**src/rtl/muln_seq.sv**
```systemverilog
// Sequential radix-2 shift-add multiplier, WIDTH cycles per product, start/done handshake.
// Define MULN_SIGNED_EN for two's-complement operands and product (sign-magnitude internally).
module muln_seq #(
  parameter int WIDTH = 4
) (
  input  logic                 clk,
  input  logic                 rst,
  input  logic                 start,
  input  logic [WIDTH-1:0]     a,
  input  logic [WIDTH-1:0]     b,
  output logic                 busy,
  output logic                 done,
  output logic [2*WIDTH-1:0]   z
);

  localparam int CNT_W = $clog2(WIDTH+1);
  localparam logic [CNT_W-1:0] LAST = CNT_W'(WIDTH-1);

  typedef enum logic [1:0] {IDLE, RUN, DONE} state_t;

  state_t               state, state_nxt;
  logic [WIDTH-1:0]     mcand, mplr, hi;
  logic [CNT_W-1:0]     cnt;
  logic [WIDTH:0]       sum;
  logic [2*WIDTH-1:0]   prod, z_fin;
  logic [WIDTH-1:0]     a_mag, b_mag;
  logic                 accept, last;

`ifdef MULN_SIGNED_EN
  logic sgn;
  always_comb begin
    // -2^(WIDTH-1) negates to itself, which read unsigned is the correct magnitude
    a_mag = a[WIDTH-1] ? -a : a;
    b_mag = b[WIDTH-1] ? -b : b;
    z_fin = sgn ? -prod : prod;
  end
`else
  always_comb begin
    a_mag = a;
    b_mag = b;
    z_fin = prod;
  end
`endif

  always_comb begin
    accept = start && (state != RUN);
    last   = (state == RUN) && (cnt == LAST);
    sum    = {1'b0, hi} + (mplr[0] ? {1'b0, mcand} : '0);
    // {carry, acc_hi, mplr} shifted right by one
    prod   = {sum, mplr[WIDTH-1:1]};
  end

  always_ff @(posedge clk) begin
    if (rst) state <= IDLE;
    else     state <= state_nxt;
  end

  always_comb begin
    state_nxt = state;
    case (state)
      IDLE:    if (accept) state_nxt = RUN;
      RUN:     if (last)   state_nxt = DONE;
      DONE:    state_nxt = accept ? RUN : IDLE;
      default: state_nxt = IDLE;
    endcase
  end

  always_comb begin
    busy = (state == RUN);
    done = (state == DONE);
  end

  always_ff @(posedge clk) begin
    if (rst) begin
      mcand <= '0;
      mplr  <= '0;
      hi    <= '0;
      cnt   <= '0;
      z     <= '0;
`ifdef MULN_SIGNED_EN
      sgn   <= 1'b0;
`endif
    end else if (accept) begin
      mcand <= a_mag;
      mplr  <= b_mag;
      hi    <= '0;
      cnt   <= '0;
`ifdef MULN_SIGNED_EN
      sgn   <= a[WIDTH-1] ^ b[WIDTH-1];
`endif
    end else if (state == RUN) begin
      hi   <= sum[WIDTH:1];
      mplr <= prod[WIDTH-1:0];
      cnt  <= cnt + 1'b1;
      if (last) z <= z_fin;
    end
  end

endmodule

```
**config.mk**
```make
export PLATFORM = ihp-sg13g2
export DESIGN_NAME = muln_seq
export DESIGN_NICKNAME = d
export VERILOG_FILES = /design/src/rtl/muln_seq.sv
export SDC_FILE = /design/constraint.sdc
export NUM_CORES = 1
export LEC_CHECK = 0
export ABC_CLOCK_PERIOD_IN_PS = 1300
export BUFFER_PORTS_ARGS = -buffer_cell sg13g2_buf_4
export CAP_MARGIN = 20
export CORE_MARGIN = 20
export CORE_UTILIZATION = 39
export CTS_CLUSTER_SIZE = 8
export DETAILED_ROUTE_END_ITERATION = 10
export PLACE_DENSITY = 0.62
export SKIP_LAST_GASP = 1
export SYNTH_ARGS = -nofsm -noshare
export SYNTH_HDL_FRONTEND = slang
export SYNTH_SLANG_ARGS = --single-unit
```
**constraint.sdc**
```tcl
create_clock -name clk -period 1.3 [get_ports clk]
set_input_delay 0.065 -clock clk [delete_from_list [all_inputs] [get_ports clk]]
set_output_delay 0.065 -clock clk [all_outputs]
set_load 0.01 [all_outputs]
```
==> impl_results.md, run 1 <==
- Slew Viols, Final: 0
- Detailed-route via count: approximately 1,100
- Yosys reg bits: 25
- Number of global-route vias before repair: 1,160
- Max-fanout violation count: 0
- CP endpoint kind: primary output
- FMAX: ~0.9 GHz
- Remaining antenna violation count: 0
- Post-CTS Setup Inserts: 0
- Core Box Area: 5580 sq um
- Leakage: 175 nW
- Mapped Cells: approximately 150
- Cell taking the most area after synthesis: dfrbpq_1
- Die Y: around 120 um
- DIE AREA: 13,900 sq um
- Nets: 215
- HPWL Detailed: 3.68 mm
- Final setup skew: roughly 2.6 ps
- Post-synthesis compound-gate area fraction: 0.146
- Area grow syn2layout: 23.8%
- Hold Fails Final Rpt: 0
- First-pass GRT wire length: approximately 7.3 mm
- Largest family of logic cells by synthesized area: simple AND/OR/NAND/NOR gates
- Worst reg-to-reg setup slack: ~200 ps
- Mapped cell area: around 2400 sq um
- Top cells by area, synth: dfrbpq_1, a21oi_1, nand2_1
- Syn. warnings: 1
- PnR Total Power: between 1.5 and 2 mW
- Maximum fanout along the worst path: 7
- DR DRC count: 0
- Part of the cycle the worst path needs: 0.854
- Outcome: finished, final reports clean
- Clock sinks: 25
- Drt total wl: between 4 and 5 mm
- Share of cells above drive strength 1: 0.141
- RSZ-0062 raised after global routing: no
- Syn avg cell area: ~16 sq um
- CTS Buf Count: 5
- Rows: 19
- Overall die width: 118 um
- Measured slew at the worst slew-check pin: roughly 250 ps
- Worst VDD drop: about 2.5 mV
- Mux contribution to synthesized area: 0.0307
- Port buffer count: 20
- WL/cell: 22.2 um
- PwrDens: roughly 520 nW/um^2
- XOR/XNOR share of the synthesized area: 0.0307
- Initial antenna violation count: 0
- Critical path data required time: 1240 ps
- GRT Util Overall: 0.0472
- GRT overflow: 0
- Max-cap violations: 0
- Max clock buf depth: 2
- Worst Path Arrival: ~1100 ps
- Setup TNS: 0 ps
- CTS tree: done
- Tapcells: 0
- Wl on Metal2: 2.63 mm
- Largest net degree at the start of global routing: 9
- Gpl congestion: between 0.4 and 0.5
- Clock slew at reported path FFs: ~50 ps
- Startpoint Class: register
- Metal4 WL: 65 um
- Area share of the largest cell type after synthesis: 0.517
- Setup CP Type: reg -> out
- DR vias/cell: about 5.4
- # setup viols final: 0
- First-pass detailed-route iteration total: 4
- Hold Buf Count CTS: 0
- Clk root buf: buf_4
- Boundary Pins: 21
- Worst skew pair latency: ~200 ps
- Metal3 Routed Length: about 1.9 mm
- Slew HR: 0.900
- Min Tclk post-route: between 1000 and 1500 ps
- Simple-Gate Fraction of Synth Area: 0.232
- Hold WC Path Type: in -> reg
- Unique masters post-synth: 27
- Resized cells post-CTS: 0
- Starting Density: 0.424
- Antenna Cells: 0
- Register area share after synthesis: 0.517
- H-tree levels: 2
- DR iter-0 viols: between 60 and 70
==> cell usage in the layout, fill, tap and decap left out, drive strengths merged, types with 5 or more instances in the layout <==
cell type,instances
buf,34
nor2,18
nand2,24
dfrbpq,25
o21ai,11
tiehi,25
a21oi,19
nor3,8
nand3,5
inv,10
==> registers in the layout (all words and copies together), names as in the netlist <==
register  flops
cnt           3
hi            4
mcand         4
mplr          4
state         2
z             8
==> metal layers <==
layer   up-vias  share of wire  track usage
Metal1      618              -            -
Metal2      487           0.58        0.126
Metal3       12           0.41       0.0703
Metal4        0          0.014            0
Metal5        -              0            0
==> cells by family (layout without fill, tap and decap cells) <==
| kind of cell | Yosys count | in the layout |
|---|---|---|
| other | 1 | 25 |
| flip-flops | 25 | 25 |
| multiplexers | 4 | 4 |
| AO/OA/AOI/OAI | 36 | 36 |
| buffers and inverters | 14 | 44 |
| AND/OR/NAND/NOR | 66 | 66 |
| XOR/XNOR | 5 | 5 |
==> report_power, final <==
part | internal, mW | switching, mW
Combinational | 0.0503 | 0.0706
Clock | 0.149 | 0.175
Sequential | 1.07 | 0.0165
Total | 1.27 | 0.262
==> critical path, cell delays in order (launching register included) <==
cell and delay [ps]:
dfrbpq_1 190, nand2b_1 190, inv_1 170, buf_1 170, buf_4 130
==> final timing paths <==
path,endpoint,cells after the start,from
setup / recovery,busy,4,state[1]$_SDFFE_PP0P_
hold / removal,z[7]$_SDFFE_PP0P_,2,rst
setup reg to reg,hi[2]$_SDFFE_PP0P_,5,hi[0]$_SDFFE_PP0P_
hold reg to reg,z[7]$_SDFFE_PP0P_,2,z[7]$_SDFFE_PP0P_
==> through the flow <==
| step | hold slack [ps] | std cells | instance area, sq um | util | setup slack [ps] |
|---|---|---|---|---|---|
| after floorplan | 174 | 175 | 2540 | - | 361 |
| after global placement | 219 | 197 | 2840 | 0.509 | 255 |
| after detailed placement | 218 | 197 | 2840 | 0.509 | 214 |
| after CTS | 14.1 | 205 | 2930 | 0.525 | 176 |
| after global routing | 14.8 | 205 | 2930 | 0.525 | 80.9 |
| final | 19.4 | 205 | 2930 | 0.525 | 190 |
==> layout make-up <==
class / instances / area, sq um
Clock buffer: 5 / 72.6
Sequential cell: 25 / 1220
Tie cell: 25 / 181
Fill cell: 334 / 2650
Inverter: 7 / 38.1
Clock inverter: 3 / 16.3
Multi-Input combinational cell: 111 / 1040
Timing Repair Buffer: 29 / 357
==> synthesized netlist by cell type <==
| master | number |
|---|---|
| tiehi | 1 |
| a221oi_1 | 1 |
| nor3_1 | 8 |
| or2_2 | 1 |
| buf_2 | 3 |
| nand3b_1 | 2 |
| nor4_1 | 2 |
| nand2b_1 | 1 |
| nand4_1 | 1 |
| nand2_1 | 23 |
| buf_1 | 4 |
| a22oi_1 | 2 |
| o21ai_1 | 11 |
| inv_1 | 7 |
| xor2_1 | 2 |
| nor2_1 | 17 |
| and4_1 | 1 |
| a21oi_1 | 19 |
| nor2b_1 | 1 |
| mux2_1 | 4 |
| dfrbpq_1 | 25 |
| nand2_2 | 1 |
| a21o_1 | 3 |
| nor2_2 | 1 |
| and2_1 | 2 |
| nand3_1 | 5 |
| xnor2_1 | 3 |
No activity file was read; power rests on OpenSTA's default activity.
==> run 2: changes to the inputs <==
--- a/config.mk
+++ b/config.mk
@@ -6,13 +6,13 @@
 export NUM_CORES = 1
 export LEC_CHECK = 0
 export ABC_CLOCK_PERIOD_IN_PS = 1300
-export BUFFER_PORTS_ARGS = -buffer_cell sg13g2_buf_4
 export CAP_MARGIN = 20
 export CORE_MARGIN = 20
 export CORE_UTILIZATION = 39
 export CTS_CLUSTER_SIZE = 8
 export DETAILED_ROUTE_END_ITERATION = 10
-export PLACE_DENSITY = 0.62
+export DONT_BUFFER_PORTS = 1
+export PLACE_DENSITY = 0.58
 export SKIP_LAST_GASP = 1
 export SYNTH_ARGS = -nofsm -noshare
 export SYNTH_HDL_FRONTEND = slang
==> run 2 against run 1 <==
  * First-iteration DRC count shrank 28%
  * Core utilization shrank 2.6 points
  * Clock power is essentially flat
  * Non-clock buffer count shrank 11
  * Count of clock-buffer cells in the layout is the same
  * Clock skew grew 2.6 ps
  * Routed wire length shrank 4.0%
  * Cell area shrank 5.0%
  * Die area is the same
  * Final cell count shrank 5.4%
  * Worst setup slack lost 110 ps
  * Critical endpoint is now mcand[0]$_SDFFE_PP0P_
==> impl_results.md, run 2 (synthesis results as in run 1) <==
- PwrDens: 549 nW/um^2 (+4.9%)
- Port buffer count: 0 (-100%)
- Slew Viols, Final: 0 (unchanged)
- Critical path data required time: 1380 ps (+140 ps)
- Initial antenna violation count: 0 (unchanged)
- Measured slew at the worst slew-check pin: 201 ps (-51.2 ps)
- Largest net degree at the start of global routing: 16 (+7)
- Setup CP Type: reg -> reg
- Max reg flops: 8 (unchanged)
- WL/cell: 22.5 um (+1.4%)
- Die Y: 118 um (unchanged)
- Worst VDD drop: 8.97 mV (+260%)
- Rows: 19 (unchanged)
- DIE AREA: 13,900 sq um (unchanged)
- Net Switching: 257 uW (-1.6%)
- CTS tree: done
- Filler Cell Count: 345 (+3.3%)
- Number of global-route vias before repair: 1,126 (-2.9%)
- GRT Util Overall: 0.0463 (-0.000882)
- First-pass detailed-route iteration total: 4 (unchanged)
- Max-fanout violation count: 0 (unchanged)
- Slew HR: 0.920 (+0.0204)
- Overall die width: 118 um (unchanged)
- Maximum fanout along the worst path: 5 (-2)
- Setup TNS: 0 ps (unchanged)
- Part of the cycle the worst path needs: 0.936 (+0.0817)
- Clk root buf: buf_4
- Max clock buf depth: 2 (unchanged)
- Boundary Pins: 21 (unchanged)
- Area grow syn2layout: 17.7%
- FMAX: 0.822 GHz (-8.7%)
- Post-CTS Setup Inserts: 0 (unchanged)
- Min Tclk post-route: 1220 ps (+106 ps)
- # setup viols final: 0 (unchanged)
- Pre-CTS WS: 221 ps (+6.98 ps)
- Final setup skew: 5.17 ps (+2.58 ps)
- Tapcells: 0 (unchanged)
- Int Power: 1.27 mW (about the same)
- Worst Path Arrival: 1300 ps (+250 ps)
- Worst reg-to-reg setup slack: 80 ps (-120 ps)
- Starting Density: 0.424 (unchanged)
- Reg power frac: 0.711 (about the same)
- First-pass GRT wire length: 7.08 mm (-2.4%)
- Share of cells above drive strength 1: 0.0515 (-0.0899)
- Hold Fails Final Rpt: 0 (unchanged)
- Max-cap violations: 0 (unchanged)
- Clk pwr share: 0.212 (about the same)
- CP endpoint kind: register
- Clock sinks: 25 (unchanged)
- DR iter-0 viols: 48 (-28%)
- Leakage: 182 nW (+3.8%)
- Antenna Cells: 0 (unchanged)
- Hold WC Path Type: in -> reg
- Remaining antenna violation count: 0 (unchanged)
- Clock slew at reported path FFs: 50 ps (about the same)
- Biggest register: z
- Startpoint Class: register
- RSZ-0062 raised after global routing: no
- Detailed-route via count: 1,096 (-1.9%)
- DR DRC count: 0 (unchanged)
- GRT overflow: 0 (unchanged)
- H-tree levels: 2 (unchanged)
- Switching portion of total power: 0.168 (-0.00231)
- CTS Buf Count: 5 (unchanged)
- Outcome: finished, final reports clean
- Most frequent cells in the layout: dfrbpq_1, tiehi, nand2_1
- Core Box Area: 5580 sq um (unchanged)
- DR vias/cell: 5.65 (+3.7%)
- PnR Total Power: 1.53 mW (-0.27%)
- Worst skew pair latency: 200 ps (about the same)
- HPWL Detailed: 3.23 mm (-12%)
- Drt total wl: 4.37 mm (-4.0%)
- PnR worst setup slack: 83.7 ps (-106 ps)
- Nets: 204 (-5.1%)
- Combinational fraction of design power: 0.077 (-0.002)
- Gpl congestion: 0.495 (+0.14%)
==> run 2: cell count changes in the layout (fill, tap and decap cells not counted), sizes merged <==
cell,before,now
dlygate4sd3,0,8
buf,34,15
==> run 2: path summary, 6_finish.rpt <==
path,to,from,depth (start not counted)
setup reg to reg,mcand[0]$_SDFFE_PP0P_,state[1]$_SDFFE_PP0P_,6
hold reg to reg,mcand[2]$_SDFFE_PP0P_,mcand[2]$_SDFFE_PP0P_,2
hold / removal,state[0]$_SDFFE_PP0P_,start,2
setup / recovery,mcand[0]$_SDFFE_PP0P_,state[1]$_SDFFE_PP0P_,6
==> run 2: worst max-delay path, stage by stage, from the launching register on <==
cell and delay [ps]:
dfrbpq_1 190, nand2b_1 90, buf_1 130, nand2_1 170
nand2_1 70, a21oi_1 60, dlygate4sd3_1 390
==> run 2: timing repair <==
action	CTS	global route
hold buffers	8	0
endpoints found under the setup margin	0	3
gates resized for setup	0	2
hold endpoints to repair	15	0
==> run 2: per-stage QoR <==
step | std cells | utilization | cell area [sq um] | hold WS, ps
final | 194 | 0.499 | 2790 | 9.33
after global routing | 194 | 0.499 | 2790 | 1.52
after CTS | 192 | 0.495 | 2770 | 8.18
after detailed placement | 176 | 0.456 | 2550 | 128
after floorplan | 175 | - | 2540 | 174
after global placement | 176 | 0.456 | 2550 | 126
==> run 2: routing by layer <==
layer / track usage / up-vias / part of all wire / wire length [um]
Metal2: 0.116 / 487 / 0.54 / 2370
Metal3: 0.0742 / 18 / 0.44 / 1920
Metal1: - / 591 / - / -
Metal5: 0 / - / 0 / 0
Metal4: 0 / 0 / 0.020 / 89
==> run 2: power by group through the flow <==
| stage | combinational (mW) | clock [mW] | sequential, mW |
|---|---|---|---|
| after global routing | 0.133 | 0.364 | 1.09 |
| after CTS | 0.113 | 0.336 | 1.09 |
| after floorplan | 0.0816 | 0 | 1.10 |
| final | 0.118 | 0.324 | 1.09 |
| after detailed placement | 0.0937 | 0 | 1.10 |
| after global placement | 0.0926 | 0 | 1.10 |
==> run 2: area by class of cell <==
class	instances	area, sq um	area share
clock inverters	3	16.3	0.00586
repair buffers	18	212	0.0762
inverters	7	38.1	0.0137
flip-flops and latches	25	1220	0.439
clock buffers	5	72.6	0.0260
multi-input cells	111	1040	0.374
tie cells	25	181	0.0651
==> run 3: changes to the inputs <==
--- a/config.mk
+++ b/config.mk
@@ -7,12 +7,14 @@
 export LEC_CHECK = 0
 export ABC_CLOCK_PERIOD_IN_PS = 1300
 export CAP_MARGIN = 20
+export CELL_PAD_IN_SITES_DETAIL_PLACEMENT = 1
+export CELL_PAD_IN_SITES_GLOBAL_PLACEMENT = 2
 export CORE_MARGIN = 20
 export CORE_UTILIZATION = 39
 export CTS_CLUSTER_SIZE = 8
 export DETAILED_ROUTE_END_ITERATION = 10
 export DONT_BUFFER_PORTS = 1
-export PLACE_DENSITY = 0.58
+export PLACE_DENSITY = 0.81
 export SKIP_LAST_GASP = 1
 export SYNTH_ARGS = -nofsm -noshare
 export SYNTH_HDL_FRONTEND = slang
==> run 3 against run 2 <==
  * Cell area is 0.59% lower
  * Via count down 0.73%
  * Clock power is 1% higher
  * Combinational power is essentially flat
  * Die area stayed put
  * Register-to-register slack better by 20 ps
  * Core utilization down 0.29 points
  * Worst setup slack improved by 16 ps
  * Critical path type unchanged
  * Highest routed layer unchanged
==> impl_results.md, run 3 (synthesis results as in run 1) <==
- Starting Density: 0.424 (unchanged)
- Area grow syn2layout: 17.0%
- Worst skew pair latency: 200 ps (about the same)
- Post-DP Area: 2540 sq um (-0.36%)
- Clock slew at reported path FFs: 50 ps (about the same)
- Min Tclk post-route: 1200 ps (-16.3 ps)
- Worst reg-to-reg setup slack: 100 ps (+20 ps)
- GRT Util Overall: 0.0493 (+0.00294)
- WL/cell: 25.4 um (+13%)
- Slew Viols, Final: 0 (unchanged)
- Die Y: 118 um (unchanged)
- H-tree levels: 2 (unchanged)
- Max-fanout violation count: 0 (unchanged)
- Worst Path Arrival: 1270 ps (-30 ps)
- R2R depth: 5 (-1)
- Hold WC Path Type: in -> reg
- Drt total wl: 4.90 mm (+12%)
- Number of global-route vias before repair: 1,210 (+7.5%)
- Max-cap violations: 0 (unchanged)
- Setup CP Type: reg -> reg
- Largest net degree at the start of global routing: 16 (unchanged)
- Max reg flops: 8 (unchanged)
- Overall die width: 118 um (unchanged)
- Boundary Pins: 21 (unchanged)
- Port buffer count: 0 (unchanged)
- Rows: 19 (unchanged)
- FF-to-FF Start: state[1]$_SDFFE_PP0P_
- Part of the cycle the worst path needs: 0.923 (-0.0126)
- Crit-path max cell delay: 400 ps (about the same)
- R2r endpoint: mcand[1]$_SDFFE_PP0P_
- PwrDens: 553 nW/um^2 (+0.84%)
- Most frequent cells in the layout: dfrbpq_1, tiehi, nand2_1
- Max clock buf depth: 2 (unchanged)
- CP Buf/Inv Count: 2 (unchanged)
- Final setup skew: 7.33 ps (+2.15 ps)
- RSZ-0062 raised after global routing: no
- Hold_sp: rst
- Core Box Area: 5580 sq um (unchanged)
- Hold Path End: hi[1]$_SDFFE_PP0P_
- Clk root buf: buf_4
- DR DRC count: 0 (unchanged)
- Antenna Cells: 0 (unchanged)
- Clock sinks: 25 (unchanged)
- Post-CTS Setup Inserts: 0 (unchanged)
- Outcome: finished, final reports clean
- DR iter-0 viols: 30 (-38%)
- Worst VDD drop: 2.77 mV (-69%)
- Worst path top cell family by delay: buffers and inverters
- Maximum fanout along the worst path: 8 (+3)
- Biggest register: z
- DR vias/cell: 5.64 (-0.22%)
- Critical path data required time: 1370 ps (about the same)
- HPWL Detailed: 3.72 mm (+15%)
- First-pass GRT wire length: 7.62 mm (+7.5%)
- CTS tree: done
- Hold Path Stages: 3 (+1)
- Measured slew at the worst slew-check pin: 274 ps (+72.9 ps)
- DIE AREA: 13,900 sq um (unchanged)
- Crit-path slowest cell: dlygate4sd3_1
- Leakage: 163 nW (-10%)
- Remaining antenna violation count: 0 (unchanged)
- Slew HR: 0.891 (-0.0291)
- GRT overflow: 0 (unchanged)
- Tapcells: 0 (unchanged)
- CTS Buf Count: 5 (unchanged)
- # setup viols final: 0 (unchanged)
- CP endpoint kind: register
- Nets: 203 (-0.49%)
- Initial antenna violation count: 0 (unchanged)
- Worst-path cell chain: nand2b_1 > buf_1 > nand3_1 > dlygate4sd3_1 > a21oi_1
- Final instance area: 2770 sq um (-0.59%)
- Gpl congestion: 0.494 (-0.24%)
- Share of cells above drive strength 1: 0.0415 (-0.0101)
- Setup TNS: 0 ps (unchanged)
- FMAX: 0.833 GHz (+1.4%)
- Detailed-route via count: 1,088 (-0.73%)
- Hold Fails Final Rpt: 0 (unchanged)
- Startpoint Class: register
- First-pass detailed-route iteration total: 3 (-1)
-- run 3: changes by cell type in the layout (fill, tap and decap cells not counted) --
| cell | delta |
|---|---|
| buf_4 | -1 |
| buf_2 | -1 |
| buf_1 | +1 |
-- run 3: worst max-delay path by stage --
stage,from,end,slack (ps),depth (start not counted)
finish,state[1]$_SDFFE_PP0P_,mcand[1]$_SDFFE_PP0P_,100,5
global route,state[1]$_SDFFE_PP0P_,mcand[1]$_SDFFE_PP0P_,4,5
CTS,state[1]$_SDFFE_PP0P_,mcand[0]$_SDFFE_PP0P_,80,5
detailed placement,hi[0]$_SDFFE_PP0P_,z[6]$_SDFFE_PP0P_,230,5
global placement,hi[0]$_SDFFE_PP0P_,z[6]$_SDFFE_PP0P_,230,5
floorplan,hi[0]$_SDFFE_PP0P_,z[6]$_SDFFE_PP0P_,360,5
-- run 3: per-stage QoR --
| step | worst slack (ps) | hold WS [ps] | utilization | power (mW) | std cells |
|---|---|---|---|---|---|
| finish | 100 | 18.0 | 0.496 | 1.53 | 193 |
| global route | 4.27 | 17.3 | 0.496 | 1.58 | 193 |
| CTS | 82.1 | 7.22 | 0.494 | 1.54 | 191 |
| detailed placement | 226 | 131 | 0.454 | 1.20 | 175 |
| global placement | 233 | 128 | 0.454 | 1.19 | 175 |
| floorplan | 361 | 174 | - | 1.18 | 175 |
-- run 3: layer usage --
metal | routed length (um) | vias up | track usage
Metal3 | 2200 | 2 | 0.0822
Metal2 | 2700 | 495 | 0.119
Metal4 | 1 | 0 | 0
Metal1 | - | 591 | -
Metal5 | 0 | - | 0
-- run 3: layout make-up --
class,instances,area (sq um)
fillers,410,2810
flip-flops and latches,25,1220
multi-input cells,111,1040
repair buffers,17,196
tie cells,25,181
clock buffers,5,72.6
inverters,7,38.1
clock inverters,3,16.3
-- run 3: what timing repair did --
action	CTS	global route
gates resized for setup	0	0
hold buffers	8	0
endpoints found under the hold margin	15	0
-- run 3: where the power goes --
part	switching (mW)	internal [mW]	total [mW]
logic	0.0701	0.0476	0.118
registers	0.0155	1.07	1.09
clock network	0.179	0.149	0.328
total	0.264	1.27	1.53
-- run 3: worst reg2reg max path: stages (launching register included) --
cell and delay, ps:
dfrbpq_1 190, nand2b_1 140, buf_1 190, nand3_1 110
dlygate4sd3_1 400, a21oi_1 60
